--- src/rtl/instruction_fetch.sv ---
// Fetch stage: owns the PC, drives the instruction memory address and loads
// the IF/ID register toward decode, with redirect handling and halt-on-marker.
module instruction_fetch #(
    parameter logic [31:0] RESET_PC  = 32'h0000_0000,
    parameter logic [31:0] HALT_WORD = 32'hDEAD_BEEF,
    parameter logic [31:0] NOP_WORD  = 32'h0000_0013
) (
    input  logic        clk,
    input  logic        rst,
    output logic [31:0] imem_addr,
    input  logic [31:0] imem_inst,
    input  logic        redirect_valid,
    input  logic [31:0] redirect_target,
    input  logic        id_ready,
    output logic        id_valid,
    output logic [31:0] id_pc,
    output logic [31:0] id_inst,
    output logic        halted,
    output logic        misalign_fault,
    output logic [31:0] fetch_count
);

    localparam logic [0:0] RUN  = 1'b0;
    localparam logic [0:0] HALT = 1'b1;

    logic [0:0]  state;
    logic [31:0] pc_p0;
    logic        vld_p1;
    logic [31:0] pc_p1;
    logic [31:0] inst_p1;
    logic        misalign_p1;
    logic [31:0] count_p1;
    logic        advance;

    assign advance = !vld_p1 || id_ready;

    // Stage p0: PC register and same-cycle memory address
    assign imem_addr = pc_p0;

    // Stage p1: IF/ID register toward decode
    always_ff @(posedge clk) begin
        if (rst) begin
            state       <= RUN;
            pc_p0       <= {RESET_PC[31:2], 2'b00};
            vld_p1      <= 1'b0;
            pc_p1       <= 32'h0000_0000;
            inst_p1     <= NOP_WORD;
            misalign_p1 <= 1'b0;
            count_p1    <= 32'h0000_0000;
        end else begin
            misalign_p1 <= 1'b0;
            if (redirect_valid) begin
                // The word at the old pc is dropped; it was never counted.
                pc_p0       <= {redirect_target[31:2], 2'b00};
                vld_p1      <= 1'b0;
                inst_p1     <= NOP_WORD;
                state       <= RUN;
                misalign_p1 <= (redirect_target[1:0] != 2'b00);
            end else if (state == RUN) begin
                if (advance) begin
                    vld_p1   <= 1'b1;
                    pc_p1    <= pc_p0;
                    inst_p1  <= imem_inst;
                    count_p1 <= count_p1 + 32'd1;
                    if (imem_inst == HALT_WORD) begin
                        state <= HALT;
                    end else begin
                        pc_p0 <= pc_p0 + 32'd4;
                    end
                end
            end else begin
                // Halted: drain the halt word to decode, then present a bubble.
                if (vld_p1 && id_ready) begin
                    vld_p1  <= 1'b0;
                    inst_p1 <= NOP_WORD;
                end
            end
        end
    end

    assign id_valid       = vld_p1;
    assign id_pc          = pc_p1;
    assign id_inst        = inst_p1;
    assign halted         = (state == HALT);
    assign misalign_fault = misalign_p1;
    assign fetch_count    = count_p1;

endmodule

--- config.mk ---
export PLATFORM = ihp-sg13g2
export DESIGN_NAME = instruction_fetch
export DESIGN_NICKNAME = d
export VERILOG_FILES = /design/src/rtl/instruction_fetch.sv
export SDC_FILE = /design/constraint.sdc
export NUM_CORES = 1
export LEC_CHECK = 0
export ABC_AREA = 1
export BUFFER_PORTS_ARGS = -buffer_cell sg13g2_buf_2
export CAP_MARGIN = 40
export CORE_MARGIN = 20
export CORE_UTILIZATION = 57
export CTS_BUF_LIST = sg13g2_buf_16
export CTS_CLUSTER_DIAMETER = 80
export DETAILED_ROUTE_END_ITERATION = 12
export PLACE_DENSITY = 0.95
export SYNTH_ARGS = -nofsm -noshare
export SYNTH_HDL_FRONTEND = slang
export SYNTH_SLANG_ARGS = --single-unit
--- constraint.sdc ---
create_clock -name clk -period 4.5 [get_ports clk]
set_input_delay 0.675 -clock clk [delete_from_list [all_inputs] [get_ports clk]]
set_output_delay 0.675 -clock clk [all_outputs]
set_load 0.05 [all_outputs]
# Word-level counts from Yosys, hierarchy flattened
# Index checks and enable logic that the tools add are counted.
# W data, S select, Z words.
# word_totals
latchBits	0
elab_cells	42
reg_bits	131
out_inout_bits	131
memories	0
ramBits	0
rom_bits	0
# op_classes
n_div	0
n_reduce_logical	12
n_shift	0
n_eq_ne	4
order_cmp	0
mul	0
n_mux	13
n_bitwise	3
addsub	2
# ops
op	n
$mux W32	7
$add A32 B1 Y32 const B	1
$add A32 B3 Y32 const B	1
$eq A32 B32 Y1 const B	1
$reduce_and A3 Y1	3
$mux W1	6
$reduce_bool A2 Y1	3
$ne A2 B2 Y1 const B	2
$reduce_or A2 Y1	2
$not A1 Y1	3
$ne A2 B1 Y1 const B	1
$reduce_and A2 Y1	1
$logic_and A1 B1 Y1	1
$logic_not A1 Y1	1
$logic_or A1 B1 Y1	1

# Logic depth before layout (Yosys ltp)
# Gate-level depths: netlist (run 1).
# logic_depth
depth_word	5
mapped_depth	24

# Worst setup path after synthesis (run 1)
# OpenSTA, ideal clock, no wires.
# synth_timing
path_kind	input-to-reg
startpoint	input id_ready
endpoint	register count_p1[28] (netlist: fetch_count[28])
arrival_ps	2627
cell_stages	24
path_slack_ps	1752
required_ps	4379
path_buffers	2
cell_sequence	nor2b_1 nor2_2 buf_8 nand2_2 buf_4 nor2_2 nand2_2 nor2b_2 nand2_2 nor3_2 nand2_2 nor2b_2 nand2_2 nor2b_2 nand2_2 nor2b_2 nand3_1 nor3_2 nand4_1 nor3_2 nand2_2 nor2b_2 nor2_1 nor2_1
# synth_lines
element	line_no	text
start: declaration	14	input logic id_ready,
end signal: assignment	64	count_p1 <= count_p1 + 32'd1;
end: declaration	32	logic [31:0] count_p1;

# Worst setup path in the final report (run 1)
# layout_timing
startpoint	register pc_p0[4] (netlist: imem_addr[4])
endpoint	register pc_p0[29] (netlist: imem_addr[29])
# layout_via
elab_chain_len	5
# layout_lines
element	line_no	text
start: declaration	27	logic [31:0] pc_p0;
start signal: assignment	44	pc_p0 <= {RESET_PC[31:2], 2'b00};
start signal: assignment	54	pc_p0 <= {redirect_target[31:2], 2'b00};
start signal: assignment	68	pc_p0 <= pc_p0 + 32'd4;
$add A32 B3 Y32	68	
$mux W32	65	if (imem_inst == HALT_WORD) begin
$mux W32	60	if (advance) begin
$mux W32	59	end else if (state == RUN) begin
$mux W32	52	if (redirect_valid) begin
# No other way between the ends. The select of a mux whose other input is x is not followed.
# A chain may end at the register's enable or synchronous reset.

==> results of run 1 <==
## worst max path at each step
| stage | cells past startpoint | from | end |
|---|---|---|---|
| final | 14 | imem_addr[4] | imem_addr[29] |
| after global routing | 14 | imem_addr[4] | imem_addr[29] |
| after CTS | 14 | imem_addr[4] | imem_addr[29] |
| after detailed placement | 23 | id_ready | fetch_count[27] |
| after global placement | 23 | id_ready | fetch_count[28] |
| after floorplan | 24 | id_ready | fetch_count[28] |
## cell families after synthesis
group,count (synthesis),synth area share (%)
XOR/XNOR,4,0.528
flip-flops,127,56.5
AND/OR/NAND/NOR,246,19.8
AO/OA/AOI/OAI,167,14.9
other,2,0.132
buffers and inverters,140,8.10
## power breakdown
part / internal [mW] / total (mW) / switching, mW
registers: 1.58 / 1.61 / 0.0264
logic: 0.0725 / 0.255 / 0.182
clock network: 1.57 / 2.10 / 0.530
total: 3.23 / 3.97 / 0.738
## registers in the layout (all words and copies together) (netlist names)
| name | count |
|---|---|
| fetch_count | 32 |
| halted | 1 |
| id_inst | 32 |
| id_pc | 30 |
| id_valid | 1 |
| imem_addr | 30 |
| misalign_fault | 1 |
## cell type report
class                           instances  area [sq um]
Clock inverter                          1          5.44
Timing Repair Buffer                  238          2080
Multi-Input combinational cell        417          3880
Inverter                               96           523
Fill cell                             617          3000
Clock buffer                           49          2220
Tie cell                              131           951
Sequential cell                       127          6220
## critical path, delay by kind of cell, from the launching register on
| kind | cells | cell delay (ns) |
|---|---|---|
| compound gates | 1 | 0.09 |
| flops | 1 | 0.24 |
| simple gates | 13 | 2.61 |
## through the flow
step           power (mW)  setup slack (ns)  utilization, %
6_report             3.97              1.43            84.1
5_1_grt              4.05              1.19            84.1
4_1_cts              3.97              1.56            84.1
3_5_place_dp         1.86              1.37            72.3
3_3_place_gp         1.86              1.55            72.3
2_1_floorplan        1.78              1.75               -
## per-layer routing
layer / global-route usage [%] / up-vias / wire length (microns)
Metal5: 0 / - / 0
Metal4: 0.529 / 0 / 1740
Metal3: 16.6 / 269 / 11500
Metal2: 32.6 / 2842 / 15300
Metal1: - / 3026 / -
## cells in the final DEF, fill, tap and decap left out
cell        n
nand3_1    23
nor2b_1     5
xnor2_1     2
buf_1      44
nand3b_1    4
a22oi_1    50
buf_16     49
nand2b_2    2
nor2_1     83
nor3_2      9
tiehi     127
a21o_1      3
nand2_1    35
xor2_1      2
nor4_1      3
nor3_1     39
a21oi_1    64
nor2_2      3
nand4_1    15
nor2b_2     5
tielo       4
or4_1       1
inv_1      97
a21oi_2     2
buf_2     194
o21ai_1    46
nand2b_1   12
dfrbpq_1  127
a221oi_1    2
nand2_2     7
==> run metrics, run 1 <==
hold path endpoint=id_pc[10]; CTS tree=built; post-place instance area=0.0137 sq mm; Worst Reg2Reg Path Length in Cells=14; ant diodes=0; Synth area leaders=dfrbpq_1 57%, nor2_1 5.5%, a21oi_1 5.3%; top fanout value on the critical path=5; synthesis-to-finish area growth=44.3%; Hold Slack=0.283 ns; GRT Total Usage=11.9%; RSZ-0062 raised after global routing=false; DPL Wire Length=20000 microns; Pins Over Slew Limit=0; Clock transition at path regs=0.02 ns; # IOs=between 150 and 200; grt total ovfl=0; routed vias/inst=5.80; setup TNS=0 ns; Starting Density=58.3%; Core Rows=36; area leader, netlist=dfrbpq_1; Power Density=between 200 and 300 mW/mm^2; Inst Count DP=1009; wire per inst=26.9 microns; Synth top area share=between 50% and 60%; Req. time, crit path=around 4.7 ns; Cell variety after synth=31; cell leakage power=339 nW; Hold Crit Start=id_pc[10]; endpoints failing setup=0; Least-Margin Pin Slew=0.316 ns; reg2reg setup slack=1.43 ns; share of layout cells above drive strength 1=around 26%; Antenna Nets Post-Route=0; Skew-Pair Late Insertion Delay=0.29 ns; top cells by instance count after synthesis=127 x dfrbpq_1, 96 x inv_1, 83 x nor2_1; drt drc=0; kind of end point of the critical path=register; n_taps=0; via count=6137; critical path, cell by cell=nand3_1 -> nor3_2 -> nand4_1 -> nor3_2 -> nand4_1 -> nor3_2 -> nand4_1 -> nor3_2 -> nand4_1 -> nor2_2 -> nand3_1 -> nand2b_2 -> nand3_1 -> a21oi_2; fmax=326 MHz; crit start category=register; # clock sinks=127; clock buffer depth=3; Port Buf Inserts=194; Pre-Repair DR Iteration Count=4; failing checks=max-fanout violations; period utilization=around two thirds; Max VDD drop=0.00593 V; first-pass GRT wire length=42500 microns; GP Congestion=0.599; initial antenna violation count=0; crit-path max cell delay=roughly 0.32 ns; reg-to-reg endpoint=imem_addr[29]; Non-Filler Instances=between 1000 and 1500; max_slew headroom=87.4%; DR iter-0 viols=548; CORE AREA=0.0189 sq mm; WP data arrival=3.21 ns; post-layout min period=3.07 ns; vias in the first global route=~6000; status=finished, violations left; YS warnings=1; CTS buffer count=49; Top FF cell, synth=dfrbpq_1; critical path class=reg -> reg; die width=179 microns; H-tree level count=5; clock tree root buffer cell=buf_16; # nets final=1128; count leader, synth=dfrbpq_1; Mapped Area=0.0110 sq mm; largest net degree at the start of global routing=17; final instance area=0.0159 sq mm; hold crit path type=reg -> reg; Critical R2R Launch=imem_addr[4]; DIE AREA=between 0.03 and 0.04 sq mm; Post-CTS Resized=0; post-cts hold buffer count=0; max_cap viols=0; drt total wl=around 29000 microns; Hold Path Depth=2; Die Ht=179 microns; Fin. Hold Viols=0; sequential area share after synthesis=56.5%; clk_skew=approximately 0.012 ns; crit path max-delay cell type=nand4_1; setup repair bufs after CTS=0; pins over their fanout limit=1; Avg Inst Size Synth=16.0 sq um; Synth Register Bits=127; synthesized netlist cell count=686
Note: power is estimated with default switching activity, not from simulation.
==> run 2, diff against run 1 <==
ABC_AREA = 0   (was 1)
CORE_UTILIZATION = 48   (was 57)
PLACE_DENSITY = 0.86   (was 0.95)
clock period = 2.7 ns   (was 4.5 ns; I/O delays follow)
==> run 2 against run 1 <==
The flow still finishes with violations (max-fanout violations). Critical path type unchanged. Sequential share of layout area decreased by 0.48 points. Power increased by 64%. Fmax increased by 69%. Clock skew decreased by 0.0052 ns. First-iteration DRC count decreased by 32%. Synthesized cell count decreased by 4.4%. Critical endpoint is now fetch_count[27]. Routed wire length decreased by 6.8%. Utilization decreased by 12 points. Largest cell class unchanged. Via count decreased by 6.6%. Non-clock buffer count increased by 12. Worst setup slack got worse by 0.54 ns.
==> run metrics, run 2 <==
status=finished, violations left; failing checks=max-fanout violations; post-place instance area=0.0139 sq mm (+1.4%); Hold Crit Start=id_pc[30]; Post-CTS Resized=0 (unchanged); Global Route Metal2 Usage=24.7% (-7.9 points); Metal3 usage=14.5% (-2.1 points); Critical R2R Launch=fetch_count[15]; clk_skew=0.00666 ns (-0.00518 ns); most frequent cells in the layout=194 x buf_2, 127 x dfrbpq_1, 127 x tiehi, 91 x nand2_1, 67 x nor2_1; cell mode on critical path=nand4_1; fmax=552 MHz (+69%); final instance area=0.0161 sq mm (+1.2%); DIE AREA=0.0371 sq mm (+16%); max_slew headroom=82.9% (-4.5 points); Clock transition at path regs=0.02 ns (about the same); RSZ-0062 raised after global routing=false; Synth Register Bits=127 (unchanged); Pins Over Slew Limit=0 (unchanged); setup TNS=0 ns (unchanged); hold crit path type=reg -> reg; Core Rows=39 (+8.3%); crit path max-delay cell type=nand4_1; Buf/Inv on CP=1 (+1); pins over their fanout limit=1 (unchanged); DPL Wire Length=20500 microns (+2.7%); sequential area share after synthesis=55.7% (-0.81 points); Pre-Repair DR Iteration Count=4 (unchanged); Fin. Hold Viols=0 (unchanged); GRT Total Usage=9.56% (-2.4 points); post-synthesis mux area share=0% (unchanged); Power Density=405 mW/mm^2 (+62%); crit start category=register; Top FF cell, synth=dfrbpq_1; Die Ht=193 microns (+7.6%); n_taps=0 (unchanged); Simple-Gate Fraction of Synth Area=21.3% (+1.5 points); pre-CTS setup slack=0.750 ns (-0.622 ns); setup repair bufs after CTS=0 (unchanged); top fanout value on the critical path=8 (+3); grt total ovfl=0 (unchanged); CP Depth=6 (-8); kind of end point of the critical path=register; GRT Metal4 Usage=0.195% (-0.33 points); CTS buffer count=49 (unchanged); Cell variety after synth=31 (unchanged); post-synthesis compound-gate area fraction=11.7% (-3.1 points); Synth top area share=55.7% (-0.81 points); Port Buf Inserts=194 (unchanged); post-cts hold buffer count=0 (unchanged); Req. time, crit path=2.86 ns (-1.79 ns); GR peak layer=Metal2; wire per inst=25.8 microns (-4.4%); initial antenna violation count=0 (unchanged); Least-Margin Pin Slew=0.430 ns (+0.114 ns); share of layout cells above drive strength 1=24.2% (-1.4 points); CTS tree=built; routed vias/inst=5.55 (-4.2%); most common cell after layout, fill and taps aside=buf_2; max_cap viols=0 (unchanged); ant diodes=0 (unchanged); period utilization=67.1% (-1.1 points); reg2reg setup slack=0.89 ns (-0.54 ns); count leader, synth=dfrbpq_1; critical path class=reg -> reg; xor-xnor portion of the synthesized cell area=6.76% (+6.2 points); hold path endpoint=id_pc[30]; drt total wl=26600 microns (-6.8%); first-pass GRT wire length=39800 microns (-6.4%); die width=193 microns (+7.6%); # clock sinks=127 (unchanged); Avg Inst Size Synth=17.0 sq um (+6.1%); synthesis-to-finish area growth=44.0%; YS warnings=1 (unchanged); top cells by instance count after synthesis=127 x dfrbpq_1, 91 x nand2_1, 67 x nor2_1; GP Congestion=0.600 (+0.28%); Non-Filler Instances=1033 (-2.5%); DR iter-0 viols=370 (-32%); post-layout min period=1.81 ns (-1.26 ns); Antenna Nets Post-Route=0 (unchanged); critical path, cell by cell=nand4_1 -> nor2_1 -> nand4_1 -> buf_1 -> or3_1 -> a21oi_2; CP delay by family, top=simple AND/OR/NAND/NOR gates; WP data arrival=1.97 ns (-1.24 ns); H-tree level count=5 (unchanged); Worst Reg2Reg Path Length in Cells=6 (-8); clock buffer depth=3 (unchanged); crit-path max cell delay=0.43 ns (+0.11 ns); # IOs=199 (unchanged); synthesized netlist cell count=656 (-4.4%); # nets final=1102 (-2.3%); reg-to-reg endpoint=fetch_count[27]; CORE AREA=0.0224 sq mm (+19%); largest family of logic cells by synthesized area=simple AND/OR/NAND/NOR gates; largest net degree at the start of global routing=17 (unchanged); vias in the first global route=5728 (-2.9%); area leader, netlist=dfrbpq_1; endpoints failing setup=0 (unchanged); Starting Density=49.8% (-8.5 points); Hold Path Depth=2 (unchanged); Mapped Area=0.0112 sq mm (+1.5%); clock tree root buffer cell=buf_16; Inst Count DP=983 (-2.6%); drt drc=0 (unchanged); worst setup margin=0.887 ns (-0.544 ns); Max VDD drop=0.0112 V (+89%); Skew-Pair Late Insertion Delay=0.29 ns (about the same); Synth area leaders=dfrbpq_1 56%, nand2_1 5.9%, a21oi_1 5.3%; cell leakage power=526 nW (+55%); Layout fillers=983 (+59%); via count=5733 (-6.6%)
==> run 2: stage by stage <==
step	util (%)	hold WS, ns	total power, mW
after floorplan	-	0.425	2.92
after global placement	61.7	0.285	3.05
after detailed placement	61.7	0.290	3.06
after CTS	71.7	0.275	6.54
after global routing	71.7	0.281	6.68
final	71.7	0.292	6.51
==> run 2: layout make-up <==
type,count,area (sq um),area share [%]
multi-input cells,463,4450,27.7
inverters,12,65.3,0.406
repair buffers,250,2170,13.5
clock buffers,49,2220,13.8
tie cells,131,951,5.91
clock inverters,1,5.44,0.0339
flip-flops and latches,127,6220,38.7
==> run 2: worst max path at each step <==
stage,slack (ns),to,from
after detailed placement,0.75,fetch_count[27],redirect_valid
after floorplan,1.12,fetch_count[17],redirect_valid
after CTS,0.91,fetch_count[27],fetch_count[15]
after global placement,0.83,fetch_count[28],redirect_valid
final,0.89,fetch_count[27],fetch_count[15]
after global routing,0.77,fetch_count[27],fetch_count[15]
==> run 2: kinds of logic after synthesis <==
logic type | after synthesis
AO/OA/AOI/OAI | 137
XOR/XNOR | 52
buffers and inverters | 64
flip-flops | 127
other | 2
AND/OR/NAND/NOR | 274
==> run 2: tightest hold or removal path: stages, from the launching register on <==
cell      delay, ns
dfrbpq_1       0.17
nand2_1        0.03
a21oi_1        0.05
==> run 2: routing by layer <==
| metal | vias up | routed length [microns] | share of wire [%] |
|---|---|---|---|
| Metal5 | - | 0 | 0 |
| Metal2 | 2610 | 14000 | 53 |
| Metal3 | 134 | 11700 | 44 |
| Metal4 | 0 | 927 | 3.5 |
| Metal1 | 2989 | - | - |
==> run 2: power by group <==
| group | switching [mW] | internal, mW |
|---|---|---|
| registers | 0.0430 | 2.63 |
| clock network | 0.838 | 2.62 |
| logic | 0.265 | 0.113 |
==> run 3, diff against run 2 <==
clock period = 1.5 ns   (was 2.7 ns; I/O delays follow)
==> run 3 against run 2 <==
The flow still finishes with violations (max-fanout violations). Global-route usage rose by 0.45 points. Final area rose by 2.0%. Routed wire length rose by 5.0%. Count of clock-buffer cells in the layout did not move. Clock power rose by 81%. Non-clock buffer count rose by 35. Critical endpoint is now imem_addr[16]. Highest routed layer is now Metal5.
==> run metrics, run 3 (synthesis results as in run 2) <==
drt total wl=27900 microns (+5.0%); max_slew headroom=86.2% (+3.3 points); Pre-Repair DR Iteration Count=4 (unchanged); most common cell after layout, fill and taps aside=buf_2; hold crit path type=in -> reg; wire per inst=26.1 microns (+1.5%); Antenna Nets Post-Route=0 (unchanged); Clock transition at path regs=0.02 ns (about the same); DR iter-0 viols=400 (+8.1%); Fin. Hold Viols=0 (unchanged); cell mode on critical path=nand3_1; Die Ht=193 microns (unchanged); critical path, cell by cell=nand3_1 -> nor3_2 -> buf_8 -> nand3_1 -> buf_2 -> nor3_1 -> xnor2_1 -> a21oi_1; die width=193 microns (unchanged); top fanout value on the critical path=8 (unchanged); synthesis-to-finish area growth=46.9%; Skew-Pair Late Insertion Delay=0.29 ns (about the same); post-cts hold buffer count=0 (unchanged); clock tree root buffer cell=buf_16; setup TNS=0 ns (unchanged); clk_skew=0.00577 ns (-0.000897 ns); most frequent cells in the layout=203 x buf_2, 127 x tiehi, 126 x dfrbpq_1, 91 x nand2_1, 78 x buf_1; critical path class=reg -> reg; Core Rows=39 (unchanged); H-tree level count=5 (unchanged); routed wire length on Metal4=798 microns (-14%); post-layout min period=1.44 ns (-0.372 ns); crit start category=register; GRT Total Usage=10.0% (+0.45 points); # IOs=199 (unchanged); crit path max-delay cell type=dfrbpq_1; pins over their fanout limit=1 (unchanged); endpoints failing setup=0 (unchanged); DR top layer=Metal5; WL Metal3=11600 microns (-0.80%); Buf/Inv on CP=2 (+1); n_taps=0 (unchanged); status=finished, violations left; period utilization=96.0% (+29 points); Critical R2R Launch=imem_addr[3]; vias in the first global route=5808 (+1.4%); GP Congestion=0.588 (-2.0%); Pins Over Slew Limit=0 (unchanged); largest net degree at the start of global routing=17 (unchanged); final total power=11.8 mW (+81%); initial antenna violation count=0 (unchanged); Power Density=717 mW/mm^2 (+77%); CTS buffer count=49 (unchanged); cell leakage power=518 nW (-1.4%); crit path launch=imem_addr[3]; DPL Wire Length=20900 microns (+1.9%); WP data arrival=1.60 ns (-0.37 ns); clock buffer depth=3 (unchanged); CP delay by family, top=simple AND/OR/NAND/NOR gates; routed vias/inst=5.44 (-1.9%); max_cap viols=0 (unchanged); Metal2 WL=15500 microns (+11%); drt drc=0 (unchanged); kind of end point of the critical path=register; Port Buf Inserts=194 (unchanged); ant diodes=0 (unchanged); # nets final=1137 (+3.2%); Hold Slack=0.125 ns (-0.166 ns); crit-path max cell delay=0.23 ns (-0.20 ns); Max VDD drop=0.0158 V (+41%); first-pass GRT wire length=41200 microns (+3.7%); CTS tree=built; grt total ovfl=0 (unchanged); share of layout cells above drive strength 1=24.9% (+0.71 points); Hold Crit Start=redirect_target[1]; # clock sinks=127 (unchanged); DIE AREA=0.0371 sq mm (unchanged); failing checks=max-fanout violations; Starting Density=49.8% (unchanged); via count=5813 (+1.4%); Req. time, crit path=1.66 ns (-1.20 ns); CORE AREA=0.0224 sq mm (unchanged); fmax=694 MHz (+26%); Least-Margin Pin Slew=0.346 ns (-0.0839 ns)
## run 3: worst min-delay path: stages
cell    delay (ns)
buf_2         0.06
nor2_1        0.05
nor3_1        0.04
## run 3: per-stage QoR
stage	std cells	area [sq um]	setup slack (ns)	util, %
final	1068	16400	0.0598	73.1
after global routing	1068	16400	-0.00636	73.1
after CTS	1057	16300	0.00530	72.6
after detailed placement	1006	14100	-0.0168	62.7
after global placement	1006	14100	0.0356	62.7
after floorplan	785	12100	0.0106	-
## run 3: area by class of cell
class,count,area [sq um]
multi-input combinational,463,4470
sequential,127,6220
tie,131,951
inverter,12,65.3
clock inverter,1,5.44
clock buffer,49,2220
fill,950,6020
timing repair buffer,285,2470
## run 3: worst paths after layout
kind                            cells after the start              to  slack (ns)
worst max register to register                      8   imem_addr[16]        0.06
worst min-delay path                                3  misalign_fault        0.13
worst max-delay path                                8   imem_addr[16]        0.06
worst min register to register                      2        id_pc[6]        0.30
## run 3: repair_timing
item / 4_1_cts / 5_1_grt
pin swaps: 1 / 7
resized for setup: 0 / 2
endpoints found under the setup margin: 1 / 19
gates cloned: 0 / 0
setup buffers: 1 / 11
## run 3: report_power, final
group	total (mW)	switching, mW	internal [mW]
Clock	6.25	1.53	4.72
Combinational	0.710	0.498	0.212
Sequential	4.81	0.0684	4.74
## run 3: metal layers
layer / GRT usage, % / up-vias
Metal1: - / 3062
Metal2: 26.6 / 2599
Metal3: 14.7 / 148
Metal4: 0.146 / 4
Metal5: 0 / -
